--- config.mk ---
export PLATFORM = asap7
export DESIGN_NAME = matrix_scroll_source
export DESIGN_NICKNAME = d
export VERILOG_FILES = /design/src/rtl/matrix_pkg.sv /design/src/rtl/msg_col_ram.sv /design/src/rtl/matrix_scroll_source.sv
export SDC_FILE = /design/constraint.sdc
export NUM_CORES = 1
export LEC_CHECK = 0
export BUFFER_PORTS_ARGS = -buffer_cell BUFx2_ASAP7_75t_R
export CORE_ASPECT_RATIO = 1.2
export CORE_MARGIN = 2.5
export CORE_UTILIZATION = 60
export CORNER = BC
export DETAILED_ROUTE_END_ITERATION = 16
export MAX_ROUTING_LAYER = M5
export PLACE_DENSITY = 0.79
export SLEW_MARGIN = 20
export SYNTH_ARGS = -nofsm -noshare
export SYNTH_HDL_FRONTEND = slang
export SYNTH_SLANG_ARGS = --single-unit
export TNS_END_PERCENT = 5
--- constraint.sdc ---
# times in ps, capacitances in fF
create_clock -name clk -period 620 [get_ports clk]
set_clock_uncertainty 10 [all_clocks]
set_input_delay 124 -clock clk [delete_from_list [all_inputs] [get_ports clk]]
set_output_delay 124 -clock clk [all_outputs]
set_load 10 [all_outputs]
--- src/rtl/matrix_pkg.sv ---
// Shared types and constants for the scrolling matrix frame source.
package matrix_pkg;

  localparam int unsigned ROW_W = 16;
  localparam int unsigned COL_W = 4;

  typedef enum logic [1:0] {
    EMPTY = 2'd0,
    LOAD  = 2'd1,
    RUN   = 2'd2
  } state_t;

  function automatic logic [ROW_W-1:0] blank(input logic active_low);
    return active_low ? '1 : '0;
  endfunction

endpackage

--- src/rtl/msg_col_ram.sv ---
// Message column store: one synchronous write port, one registered read port.
module msg_col_ram #(
  parameter int unsigned DEPTH = 64,
  parameter int unsigned AW    = 6,
  parameter int unsigned W     = 16
) (
  input  logic          clk,
  input  logic          we,
  input  logic [AW-1:0] waddr,
  input  logic [W-1:0]  wdata,
  input  logic [AW-1:0] raddr,
  output logic [W-1:0]  rdata
);

  logic [W-1:0] mem_q [DEPTH];
  logic [W-1:0] rdata_q;

  always_ff @(posedge clk) begin
    if (we) begin
      mem_q[waddr] <= wdata;
    end
    rdata_q <= mem_q[raddr];
  end

  assign rdata = rdata_q;

endmodule

--- src/rtl/matrix_scroll_source.sv ---
// Stores a loaded message and serves the row pattern for the scanner's column,
// advancing a wrapping 16-column window every SCROLL_DIV frames.
module matrix_scroll_source
  import matrix_pkg::*;
#(
  parameter int unsigned MSG_COLS   = 64,
  parameter int unsigned SCROLL_DIV = 256,
  parameter bit          ACTIVE_LOW = 1'b1
) (
  input  logic                        clk,
  input  logic                        rst,
  input  logic                        load_start,
  input  logic                        wr_valid,
  input  logic [15:0]                 wr_data,
  input  logic                        wr_last,
  output logic                        wr_ready,
  input  logic                        run_en,
  input  logic                        frame_tick,
  input  logic [3:0]                  scan_col,
  output logic [15:0]                 col_data,
  output logic [$clog2(MSG_COLS)-1:0] scroll_pos,
  output logic                        scroll_wrap
);

  localparam int unsigned AW = $clog2(MSG_COLS);
  localparam int unsigned CW = (SCROLL_DIV > 1) ? $clog2(SCROLL_DIV) : 1;

  state_t        state_q, state_d;
  logic [AW-1:0] wr_ptr_q, wr_ptr_d;
  logic [AW:0]   msg_len_q, msg_len_d;
  logic [AW-1:0] scroll_pos_q, scroll_pos_d;
  logic [CW-1:0] frame_cnt_q, frame_cnt_d;
  logic          scroll_wrap_q, scroll_wrap_d;
  logic          blank_q, blank_d;

  logic          ram_we;
  logic [AW:0]   idx_raw, idx_wrap;
  logic [ROW_W-1:0] rd_data;

  always_comb begin
    state_d       = state_q;
    wr_ptr_d      = wr_ptr_q;
    msg_len_d     = msg_len_q;
    scroll_pos_d  = scroll_pos_q;
    frame_cnt_d   = frame_cnt_q;
    scroll_wrap_d = 1'b0;
    ram_we        = 1'b0;

    if (load_start) begin
      state_d  = LOAD;
      wr_ptr_d = '0;
    end else begin
      unique case (state_q)
        LOAD: begin
          if (wr_valid) begin
            ram_we   = 1'b1;
            wr_ptr_d = wr_ptr_q + AW'(1);
            if (wr_last || (wr_ptr_q == AW'(MSG_COLS - 1))) begin
              msg_len_d    = {1'b0, wr_ptr_q} + (AW+1)'(1);
              scroll_pos_d = '0;
              frame_cnt_d  = '0;
              wr_ptr_d     = '0;
              state_d      = RUN;
            end
          end
        end
        RUN: begin
          if (frame_tick && run_en) begin
            if (frame_cnt_q == CW'(SCROLL_DIV - 1)) begin
              frame_cnt_d = '0;
              if ({1'b0, scroll_pos_q} == (msg_len_q - (AW+1)'(1))) begin
                scroll_pos_d  = '0;
                scroll_wrap_d = 1'b1;
              end else begin
                scroll_pos_d = scroll_pos_q + AW'(1);
              end
            end else begin
              frame_cnt_d = frame_cnt_q + CW'(1);
            end
          end
        end
        default: ;
      endcase
    end
  end

  // A single conditional subtract suffices for messages of 16+ columns;
  // anything still out of range belongs to a short message and is blanked.
  always_comb begin
    idx_raw  = {1'b0, scroll_pos_q} + {{(AW+1-COL_W){1'b0}}, scan_col};
    idx_wrap = (idx_raw >= msg_len_q) ? (idx_raw - msg_len_q) : idx_raw;
    blank_d  = !((state_q == RUN) && !load_start && (idx_wrap < msg_len_q));
  end

  always_ff @(posedge clk) begin
    if (rst) begin
      state_q       <= EMPTY;
      wr_ptr_q      <= '0;
      msg_len_q     <= '0;
      scroll_pos_q  <= '0;
      frame_cnt_q   <= '0;
      scroll_wrap_q <= 1'b0;
      blank_q       <= 1'b1;
    end else begin
      state_q       <= state_d;
      wr_ptr_q      <= wr_ptr_d;
      msg_len_q     <= msg_len_d;
      scroll_pos_q  <= scroll_pos_d;
      frame_cnt_q   <= frame_cnt_d;
      scroll_wrap_q <= scroll_wrap_d;
      blank_q       <= blank_d;
    end
  end

  msg_col_ram #(
    .DEPTH (MSG_COLS),
    .AW    (AW),
    .W     (ROW_W)
  ) u_ram (
    .clk   (clk),
    .we    (ram_we),
    .waddr (wr_ptr_q),
    .wdata (wr_data),
    .raddr (idx_wrap[AW-1:0]),
    .rdata (rd_data)
  );

  assign wr_ready    = (state_q == LOAD);
  assign scroll_pos  = scroll_pos_q;
  assign scroll_wrap = scroll_wrap_q;
  assign col_data    = blank_q    ? blank(ACTIVE_LOW) :
                       ACTIVE_LOW ? ~rd_data : rd_data;

endmodule

# ---- Word-level counts from Yosys, hierarchy flattened
# Memory sizes are Yosys's and may differ from the RTL's. A register that Yosys moved wholly into a read port is not among the register bits.
# Cells that the tools add are included.
dict set report totals {
  ff_bits 31
  latch_bits 0
  ram_bits 1024
  romBits 0
  inputBits 27
  out_inout_bits 24
  elab_cells 74
  n_memories 1
}
# memory depth word_bits rd rd_ports_with_merged_regs wr line_no
set memory_table {}
lappend memory_table {u_ram.mem_q 64 16 1 1 1 msg_col_ram.sv:15} ;# logic [W-1:0] mem_q [DEPTH];
dict set report classes {
  add_sub_neg 7
  n_mul 0
  n_div 0
  n_lt_le_gt_ge 2
  n_eq_ne 9
  n_shift 0
  mux 24
  n_bitwise 5
  reduce_logical 18
}
# operator count
set ops {}
lappend ops {{2-to-1 mux 6 bit} 6}
lappend ops {{2-to-1 mux 8 bit} 4}
lappend ops {{2-to-1 mux 16 bit} 1}
lappend ops {{NOT 16 bit} 1}
lappend ops {{one-hot mux 8 bit (2 select lines)} 1}
lappend ops {{adder 6 x 1 -> 6 bit (second input constant)} 2}
lappend ops {{one-hot mux 6 bit (2 select lines)} 1}
lappend ops {{2-to-1 mux 1 bit} 10}
lappend ops {{adder 8 x 1 -> 8 bit (second input constant)} 1}
lappend ops {{equality test 8 bit (second input constant)} 1}
lappend ops {{nonzero test 2 bit} 4}
lappend ops {{adder 6 x 1 -> 7 bit (second input constant)} 1}
lappend ops {{adder 6 x 4 -> 7 bit} 1}
lappend ops {{equality test 6 x 7 -> 1 bit} 1}
lappend ops {{>= comparator 7 bit} 1}
lappend ops {{< comparator 7 bit} 1}
lappend ops {{2-to-1 mux 7 bit} 1}
lappend ops {{subtractor 7 x 1 -> 7 bit (second input constant)} 1}
lappend ops {{subtractor 7 bit} 1}
lappend ops {{equality test 6 bit (second input constant)} 1}
lappend ops {{!= test 2 bit (second input constant)} 3}
lappend ops {{AND reduction 3 bit} 2}
lappend ops {{AND reduction 6 bit} 1}
lappend ops {{AND reduction 5 bit} 1}
lappend ops {{11 further kinds} 17}

# ---- Depth between registers and ports, before layout
# Gate-level depths: netlist of the first run.
dict set report depth {
  word_depth 6
  mapped_depth 21
  ltp_nobuf 17
}

# ---- Hierarchy
# From an unflattened synthesis of the first run, not the netlist that was laid out.
dict set report unflattened {
  hier_cells 5740
  area_unflattened_um2 721.652
}
# mod instances cells_each area_per_inst_um2 seq_area_each_um2
set by_module_without_submodules {}
lappend by_module_without_submodules {msg_col_ram 1 5398 682.811 303.264}
lappend by_module_without_submodules {matrix_scroll_source 1 342 38.841 9.040}

# ---- Worst setup path after synthesis of the first run
# OpenSTA, ideal clock, no wires.
dict set report synth_path {
  path_kind {input to register}
  start {in scan_col[0]}
  end {reg u_ram.rdata_q[15], in the netlist u_ram.rdata[15] (read register of u_ram.mem_q)}
  setup_time_ps 7.0
  arrival_time_ps 545.8
  t_required_ps 603.0
  setup_slack_ps 57.1
  cell_stages 18
  path_buffers 2
  path_cell_list {NAND2x1 > FAx1 > FAx1 > INVx1 > FAx1 > INVx1 > MAJx2 > MAJx2 > OA211x2 > OA31x2 > XNOR2x2 > BUFx3 > BUFx2 > NAND2x1 > AO33x2 > OR4x1 > AO33x2 > AO21x2}
}
dict set report synth_between {
  elab_chain_cells 3
  word_cells_on_any_way 4
  classes_between {2 x add/sub; 1 x order compare; 1 x mux}
}
# element line_no
set synth_lines {}
lappend synth_lines {{start, declared} matrix_scroll_source.sv:19} ;# input logic [3:0] scan_col,
lappend synth_lines {{adder 6 x 4 -> 7 bit (*)} matrix_scroll_source.sv:90} ;# idx_raw = {1'b0, scroll_pos_q} + {{(AW+1-COL_W){1'b0}}, scan_col};
lappend synth_lines {{subtractor 7 bit or >= comparator 7 bit (tied branches)} matrix_scroll_source.sv:91} ;# idx_wrap = (idx_raw >= msg_len_q) ? (idx_raw - msg_len_q) : idx_raw;
lappend synth_lines {{2-to-1 mux 7 bit (*)} matrix_scroll_source.sv:91}
lappend synth_lines {{end, declared} msg_col_ram.sv:16} ;# logic [W-1:0] rdata_q;
# Every way passes the cells marked *; elsewhere a longest branch is shown, timed or not.
# A chain may end at the register's enable or synchronous reset.

# ---- Final worst setup path of the first run
dict set report layout_path {
  start {reg scroll_pos_q[0], in the netlist scroll_pos[0]}
  end {reg u_ram.rdata_q[1], in the netlist u_ram.rdata[1] (read register of u_ram.mem_q)}
}
dict set report layout_between {
  elab_chain_cells 3
  word_cells_on_any_way 4
  classes_between {2 x add/sub; 1 x order compare; 1 x mux}
}
# element line_no
set layout_lines {}
lappend layout_lines {{start, declared} matrix_scroll_source.sv:31} ;# logic [AW-1:0] scroll_pos_q, scroll_pos_d;
lappend layout_lines {{start signal, assigned} matrix_scroll_source.sv:108} ;# scroll_pos_q <= scroll_pos_d;
lappend layout_lines {{adder 6 x 4 -> 7 bit (*)} matrix_scroll_source.sv:90}
lappend layout_lines {{subtractor 7 bit or >= comparator 7 bit (tied branches)} matrix_scroll_source.sv:91}
lappend layout_lines {{2-to-1 mux 7 bit (*)} matrix_scroll_source.sv:91}
# Marked as above.

==> results of run 1 <==
==> worst max-delay path, stage by stage (launching register included) <==
cell	delay, ps
DFFHQNx1	52
INVx1	29
NAND2x1	14
FAx1	45
INVx1	18
FAx1	28
FAx1	33
INVx1	14
MAJx2	24
MAJx2	22
OA211x2	34
OA31x2	22
XOR2x2	31
BUFx6f	18
BUFx6f	29
NAND2x1	9
AO33x2	30
OR3x1	31
AO33x2	35
AO31x2	15
==> worst min-delay path by stage <==
stage	to	start	cells past startpoint	slack (ps)
finish	state_q[1]	state_q[1]	1	31
global route	state_q[1]	state_q[1]	1	33
CTS	state_q[1]	state_q[1]	1	31
detailed placement	state_q[1]	state_q[1]	1	31
global placement	state_q[1]	state_q[1]	1	31
floorplan	state_q[1]	state_q[1]	1	29
==> where the power goes <==
group          internal (uW)  leakage (uW)  total, uW  switching (uW)
logic                    327         0.319        735             408
clock network            951        0.0212       1860             906
registers               2640         0.135       2660            20.4
total                   3920         0.474       5250            1330
==> layer usage <==
layer / global-route usage / routed length, um
M7: - / 0
M6: - / 0
M5: 0.0149 / 281
M4: 0.0278 / 1800
M3: 0.248 / 7930
M2: 0.258 / 5530
==> cells by family after synthesis <==
group | Yosys count | synth area share
and+or+nand+nor | 2289 | 0.281
adders and majority gates | 12 | 0.00261
xor gates and xnor gates | 24 | 0.00540
DFF | 1071 | 0.437
buffers and inverters | 583 | 0.0589
AOI/OAI and AO/OA | 1509 | 0.216
==> cells in the final DEF, fill, tap and decap left out, types with 3 or more instances in the layout <==
| cell | n |
|---|---|
| DFFHQNx1 | 1071 |
| NOR2x1 | 1066 |
| AO21x1 | 1055 |
| NAND2x1 | 920 |
| AO33x2 | 227 |
| OR3x1 | 113 |
| BUFx3 | 97 |
| OR2x2 | 84 |
| OAI21x1 | 80 |
| BUFx6f | 70 |
| INVx1 | 63 |
| BUFx2 | 55 |
| BUFx16f | 48 |
| OA21x2 | 45 |
| AO221x1 | 42 |
| AND2x2 | 42 |
| AND3x1 | 34 |
| OA211x2 | 23 |
| XNOR2x2 | 17 |
| BUFx4f | 14 |
| AOI21x1 | 13 |
| OR4x1 | 10 |
| AO31x2 | 10 |
| INVx3 | 10 |
| BUFx12 | 9 |
| MAJx2 | 8 |
| AND4x1 | 7 |
| XOR2x2 | 6 |
| AO22x1 | 6 |
| AND5x1 | 5 |
| BUFx8 | 5 |
| FAx1 | 4 |
| BUFx24 | 3 |
==> registers in the layout, summed over array words and instances (netlist names) <==
signal	count
u_ram.mem_q	1024
u_ram.rdata	16
frame_cnt_q	8
msg_len_q	7
scroll_pos	6
wr_ptr_q	6
state_q	2
blank_q	1
scroll_wrap	1
==> cell type report <==
class	count	area, um2	share of cell area
multi-input combinational	3834	361	0.493
sequential	1071	312	0.427
timing repair buffer	221	23.4	0.0320
clock buffer	82	21.0	0.0287
tap	348	10.1	0.0139
inverter	65	2.92	0.00399
clock inverter	11	0.831	0.00114
==> per-stage QoR <==
step / power [uW] / std cells / hold slack, ps / TNS [ps]
4_1_cts: 5250 / 5628 / 31.5 / 0
2_1_floorplan: 3350 / 5488 / 29.2 / 0
3_3_place_gp: 3480 / 5535 / 30.5 / 0
5_1_grt: 5340 / 5632 / 33.1 / 0
6_report: 5250 / 5632 / 31.2 / 0
3_5_place_dp: 3480 / 5535 / 31.2 / -2.15
==> run_results.csv, run 1 <==
group,metric,value,unit
place,gp_congestion,0.653,
place,port_buffers,50,
clocking,cts_hold_buf,0,
clocking,cts.clk_slew.worst_paths,15,ps
job,maxCapViolations,0,
critical_path,startpoint,"scroll_pos[0]",
run_status,status,"completed",
synthesis,synthTopCellsByArea,"DFFHQNx1 (44%), NOR2x1 (13%), AO21x1 (13%)",
layout,antennaDiodeCount,0,
layout,drive_gt1_frac,0.149,
synthesis,synth_nets,5519,
route,viasPerCell,8.33,
sta,slew_viol_final,0,
min_path,hold_path.class,"flip-flop to flip-flop",
clocking,cts_buffers,51,
global_routing,grt.overflow.total,0,
route,drc,0,
critical_path,worstReg2RegEnd,"u_ram.rdata[1]",
layout,fin_nets,5275,
route,drtPass1Iterations,6,
global_routing,grt_max_degree,65,
clocking,tritoncts,"done",
critical_path,worst_setup_path_start_kind,"flip-flop",
clocking,clock_latency,88,ps
clocking,htree_levels,2,
critical_path,r2r_start,"scroll_pos[0]",
synthesis,ys_ff_latch,1071,
synthesis,seq_area_frac_synth,0.437,
synthesis,synth_area,715,um2
clocking,cts-root-buf,"BUFx8",
synthesis,ys_types,42,
layout,finalInstanceArea,732,um2
global_routing,grt_pass1_vias,41400,
sta,max_slew_margin,0.226,
die,die_w,36.5,um
synthesis,synth_common_cells,"DFFHQNx1 (1,071), NOR2x1 (1,066), AO21x1 (1,055), NAND2x1 (920), BUFx2 (458)",
route,drtAntennaViolNets,0,
critical_path,end_kind,"flip-flop",
critical_path,endpoint,"u_ram.rdata[1]",
route,initialDrtViolationCount,1212,
synthesis,synth_top_area_cell,"DFFHQNx1",
sta,tightest_slew,248,ps
place,place_ws,-1.38,ps
synthesis,syn_inst,5488,
die,die_area,0.00156,mm2
synthesis,yosysMostFrequentCell,"DFFHQNx1",
route,num_vias,46900,
sta,finalCriticalPeriod,589,ps
sta,rsz0062_at_grt,"false",
sta,setup_viol_count_final,0,
critical_path,critPathRequiredTime,685,ps
route,wire_per_inst,2.76,um
critical_path,rr_worst_depth,19,
pwr,leakage,0.474,uW
sta,fin_crit_sh,0.949,
synthesis,async_flop_share,0,
clocking,clkSinkCount,1071,
clocking,ctsResizeCount,0,
synthesis,ys.flop_type,"DFFHQNx1",
die,start_util,0.605,
critical_path,crit_fanout,28,
die,io_pins,51,
route,drt-total-wl,15.5,mm
critical_path,critical_path_class,"flip-flop to flip-flop",
clocking,clockBufferDepth,3,
place,dpl_cell_area,709,um2
pwr,p_per_area,7180,mW/mm2
global_routing,grt_first_pass_wirelength,23.2,mm
critical_path,r2r_slack,31,ps
die,placementRows,139,
place,dp_hpwl,10.0,mm
die,fp.dieH,42.8,um
synthesis,synth_area_per_cell,0.130,um2
synthesis,synth_top_cell_area_share,0.437,
synthesis,yosys_warnings,1,
sta,fin_ws,31.5,ps
clocking,cts_setup_buffers,0,
sta,finalHoldViolCount,0,
sta,max_freq,1700,MHz
die,core_area,0.00118,mm2
layout,post-route-util,0.619,
critical_path,cp.arrival,654,ps
layout,nFillCells,5867,
pwr,peakVddDrop,8.00,mV
layout,synthToLayoutAreaGrowth,2.26,%
global_routing,grtUsageTotal,0.148,
(Power assumes the default switching activity.)
==> inputs of run 2 (changes only) <==
- ABC_AREA: unset -> 1
- SLEW_MARGIN: 20 -> unset
==> run_results.csv, run 2 <==
group,metric,value,unit
synthesis,ys_ff_latch,1071,
critical_path,crit_fanout,31,
route,initialDrtViolationCount,1107,
layout,post-route-util,0.623,
synthesis,ys.flop_type,"DFFHQNx1",
sta,tightest_slew,258,ps
layout,fin_nets,6016,
run_status,status,"completed",
synthesis,syn_inst,6242,
route,drtAntennaViolNets,0,
layout,top_register,"u_ram.mem_q",
clocking,cts_buffers,52,
pwr,peakVddDrop,3.66,mV
synthesis,synth_area,827,um2
clocking,tritoncts,"done",
sta,max_slew_margin,0.192,
synthesis,synthTopCellsByArea,"DFFHQNx1 (38%), AOI21x1 (19%), OAI21x1 (9.8%)",
min_path,hold_path.class,"flip-flop to flip-flop",
synthesis,async_flop_share,0,
sta,fin_ws,68.8,ps
critical_path,critPathRequiredTime,678,ps
layout,final-seq-area,312,um2
global_routing,grt_max_degree,65,
place,place_inst,6304,
route,m4_length,2.15,mm
global_routing,grt.m4_usage,0.0267,
sta,fin_hold_ws,34.4,ps
route,m2Wirelength,6.86,mm
global_routing,m2_usage,0.295,
clocking,cts.clk_slew.worst_paths,14,ps
clocking,clkSinkCount,1071,
layout,drive_gt1_frac,0.215,
clocking,ctsResizeCount,0,
place,port_buffers,50,
sta,fin_tns_setup,0,ps
place,gp_congestion,0.649,
die,fp.dieH,45.7,um
die,die_area,0.00178,mm2
route,viasPerCell,8.72,
route,num_vias,55800,
layout,nFillCells,6686,
sta,fin_crit_sh,0.889,
global_routing,grt_first_pass_wirelength,29.0,mm
global_routing,grt.busiest_layer,"M2",
route,drc,0,
synthesis,synth_nets,6273,
critical_path,worst_setup_path_start_kind,"flip-flop",
sta,setup_viol_count_final,0,
synthesis,ys_types,32,
layout,largest_reg_flops,1024,
layout,antennaDiodeCount,0,
layout,final_common_cell,"AOI21x1",
layout,layout.cells.most_common_list,"AOI21x1 (1,338), DFFHQNx1 (1,071), NAND2x1 (873), OA21x2 (788), OAI21x1 (694)",
global_routing,grt_pass1_vias,48900,
clocking,clockBufferDepth,3,
critical_path,critical_path_class,"flip-flop to flip-flop",
global_routing,use_m3,0.272,
route,wl_m3,9.90,mm
synthesis,yosys_warnings,1,
sta,finalCriticalPeriod,551,ps
die,placementRows,149,
die,io_pins,51,
synthesis,synth_area_per_cell,0.132,um2
sta,finalHoldViolCount,0,
synthesis,seq_area_frac_synth,0.378,
global_routing,grt.overflow.total,0,
place,place_ws,5.04,ps
route,drtPass1Iterations,4,
synthesis,synth_common_cells,"AOI21x1 (1,338), DFFHQNx1 (1,071), NAND2x1 (874), OA21x2 (788), OAI21x1 (694)",
die,core_area,0.00136,mm2
synthesis,yosysMostFrequentCell,"AOI21x1",
critical_path,end_kind,"flip-flop",
pwr,p_per_area,7610,mW/mm2
layout,multi_input_area,459,um2
place,dp_hpwl,12.6,mm
sta,slew_viol_final,0,
die,start_util,0.608,
route,wire_per_inst,3.01,um
clocking,clock_latency,85,ps
layout,fin_cells,6397,
critical_path,cp.arrival,609,ps
sta,max_freq,1810,MHz
synthesis,synth_top_cell_area_share,0.378,
synthesis,synth_top_area_cell,"DFFHQNx1",
clocking,cts_hold_buf,0,
sta,rsz0062_at_grt,"false",
global_routing,grtUsageTotal,0.165,
die,die_w,38.9,um
clocking,cts-root-buf,"BUFx8",
clocking,cts_setup_buffers,0,
route,drt-total-wl,19.2,mm
clocking,htree_levels,2,
job,maxCapViolations,0,
layout,synthToLayoutAreaGrowth,2.56,%
pwr,leakage,0.535,uW
run 2: cell count changes after synthesis, sizes merged, moves of 44 or more:
cell	change
OR2	-84
NAND2	-44
AO33	-227
OR3	-113
NOR2	-770
AOI21	+1325
OA21	+743
BUF	+144
INV	+47
OAI21	+614
AO21	-782
run 2: power breakdown:
part / switching, uW / internal [uW] / total [uW]
registers: 22.8 / 2640 / 2660
clock network: 933 / 1030 / 1970
logic: 1170 / 645 / 1820
run 2: per-layer routing:
layer  part of all wire  vias up
M1                    -    20700
M2                 0.36    31500
M3                 0.51     3390
M4                 0.11      252
M5                0.018        0
M6                    0        0
M7                    0        -
run 2: area by class of cell:
| cell class | count | share of cell area |
|---|---|---|
| multi-input combinational | 4397 | 0.541 |
| sequential | 1071 | 0.368 |
| timing repair buffer | 351 | 0.0435 |
| clock buffer | 88 | 0.0269 |
| tap | 373 | 0.0128 |
| inverter | 112 | 0.00614 |
| clock inverter | 5 | 0.000774 |
run 2: final timing paths:
check	startpoint	end	slack [ps]	depth (start not counted)
hold reg to reg	frame_cnt_q[7]	scroll_wrap	34	2
setup reg to reg	scroll_pos[0]	u_ram.rdata[1]	69	21
setup / recovery	scroll_pos[0]	u_ram.rdata[1]	69	21
hold / removal	frame_cnt_q[7]	scroll_wrap	34	2
run 2: per-stage QoR:
stage | power, uW | cell area, um2
finish | 6450 | 848
global route | 6570 | 848
CTS | 6430 | 848
detailed placement | 4560 | 824
global placement | 4550 | 824
floorplan | 4260 | 827
run 2: kinds of logic (layout without fill, tap and decap cells):
kind of cell | after synthesis | in the layout | synth area share
and+or+nand+nor | 1262 | 1262 | 0.135
adders and majority gates | 8 | 8 | 0.00162
AOI/OAI and AO/OA | 3104 | 3104 | 0.415
buffers and inverters | 774 | 556 | 0.0669
DFF | 1071 | 1071 | 0.378
xor gates and xnor gates | 23 | 23 | 0.00446
run 2: critical path: stages, from the launching register on:
cell and delay, ps:
DFFHQNx1 44, INVx1 27, NAND2x1 13, FAx1 59, INVx1 18, FAx1 28, FAx1 36, OAI21x1 11
OAI21x1 20, NOR2x1 15, AOI21x1 31, NAND2x2 12, BUFx6f 19, BUFx6f 24, BUFx3 35, AOI21x1 12
OAI21x1 9, AOI21x1 12, OAI21x1 9, AOI21x1 19, OAI21x1 18, NAND2x1 14
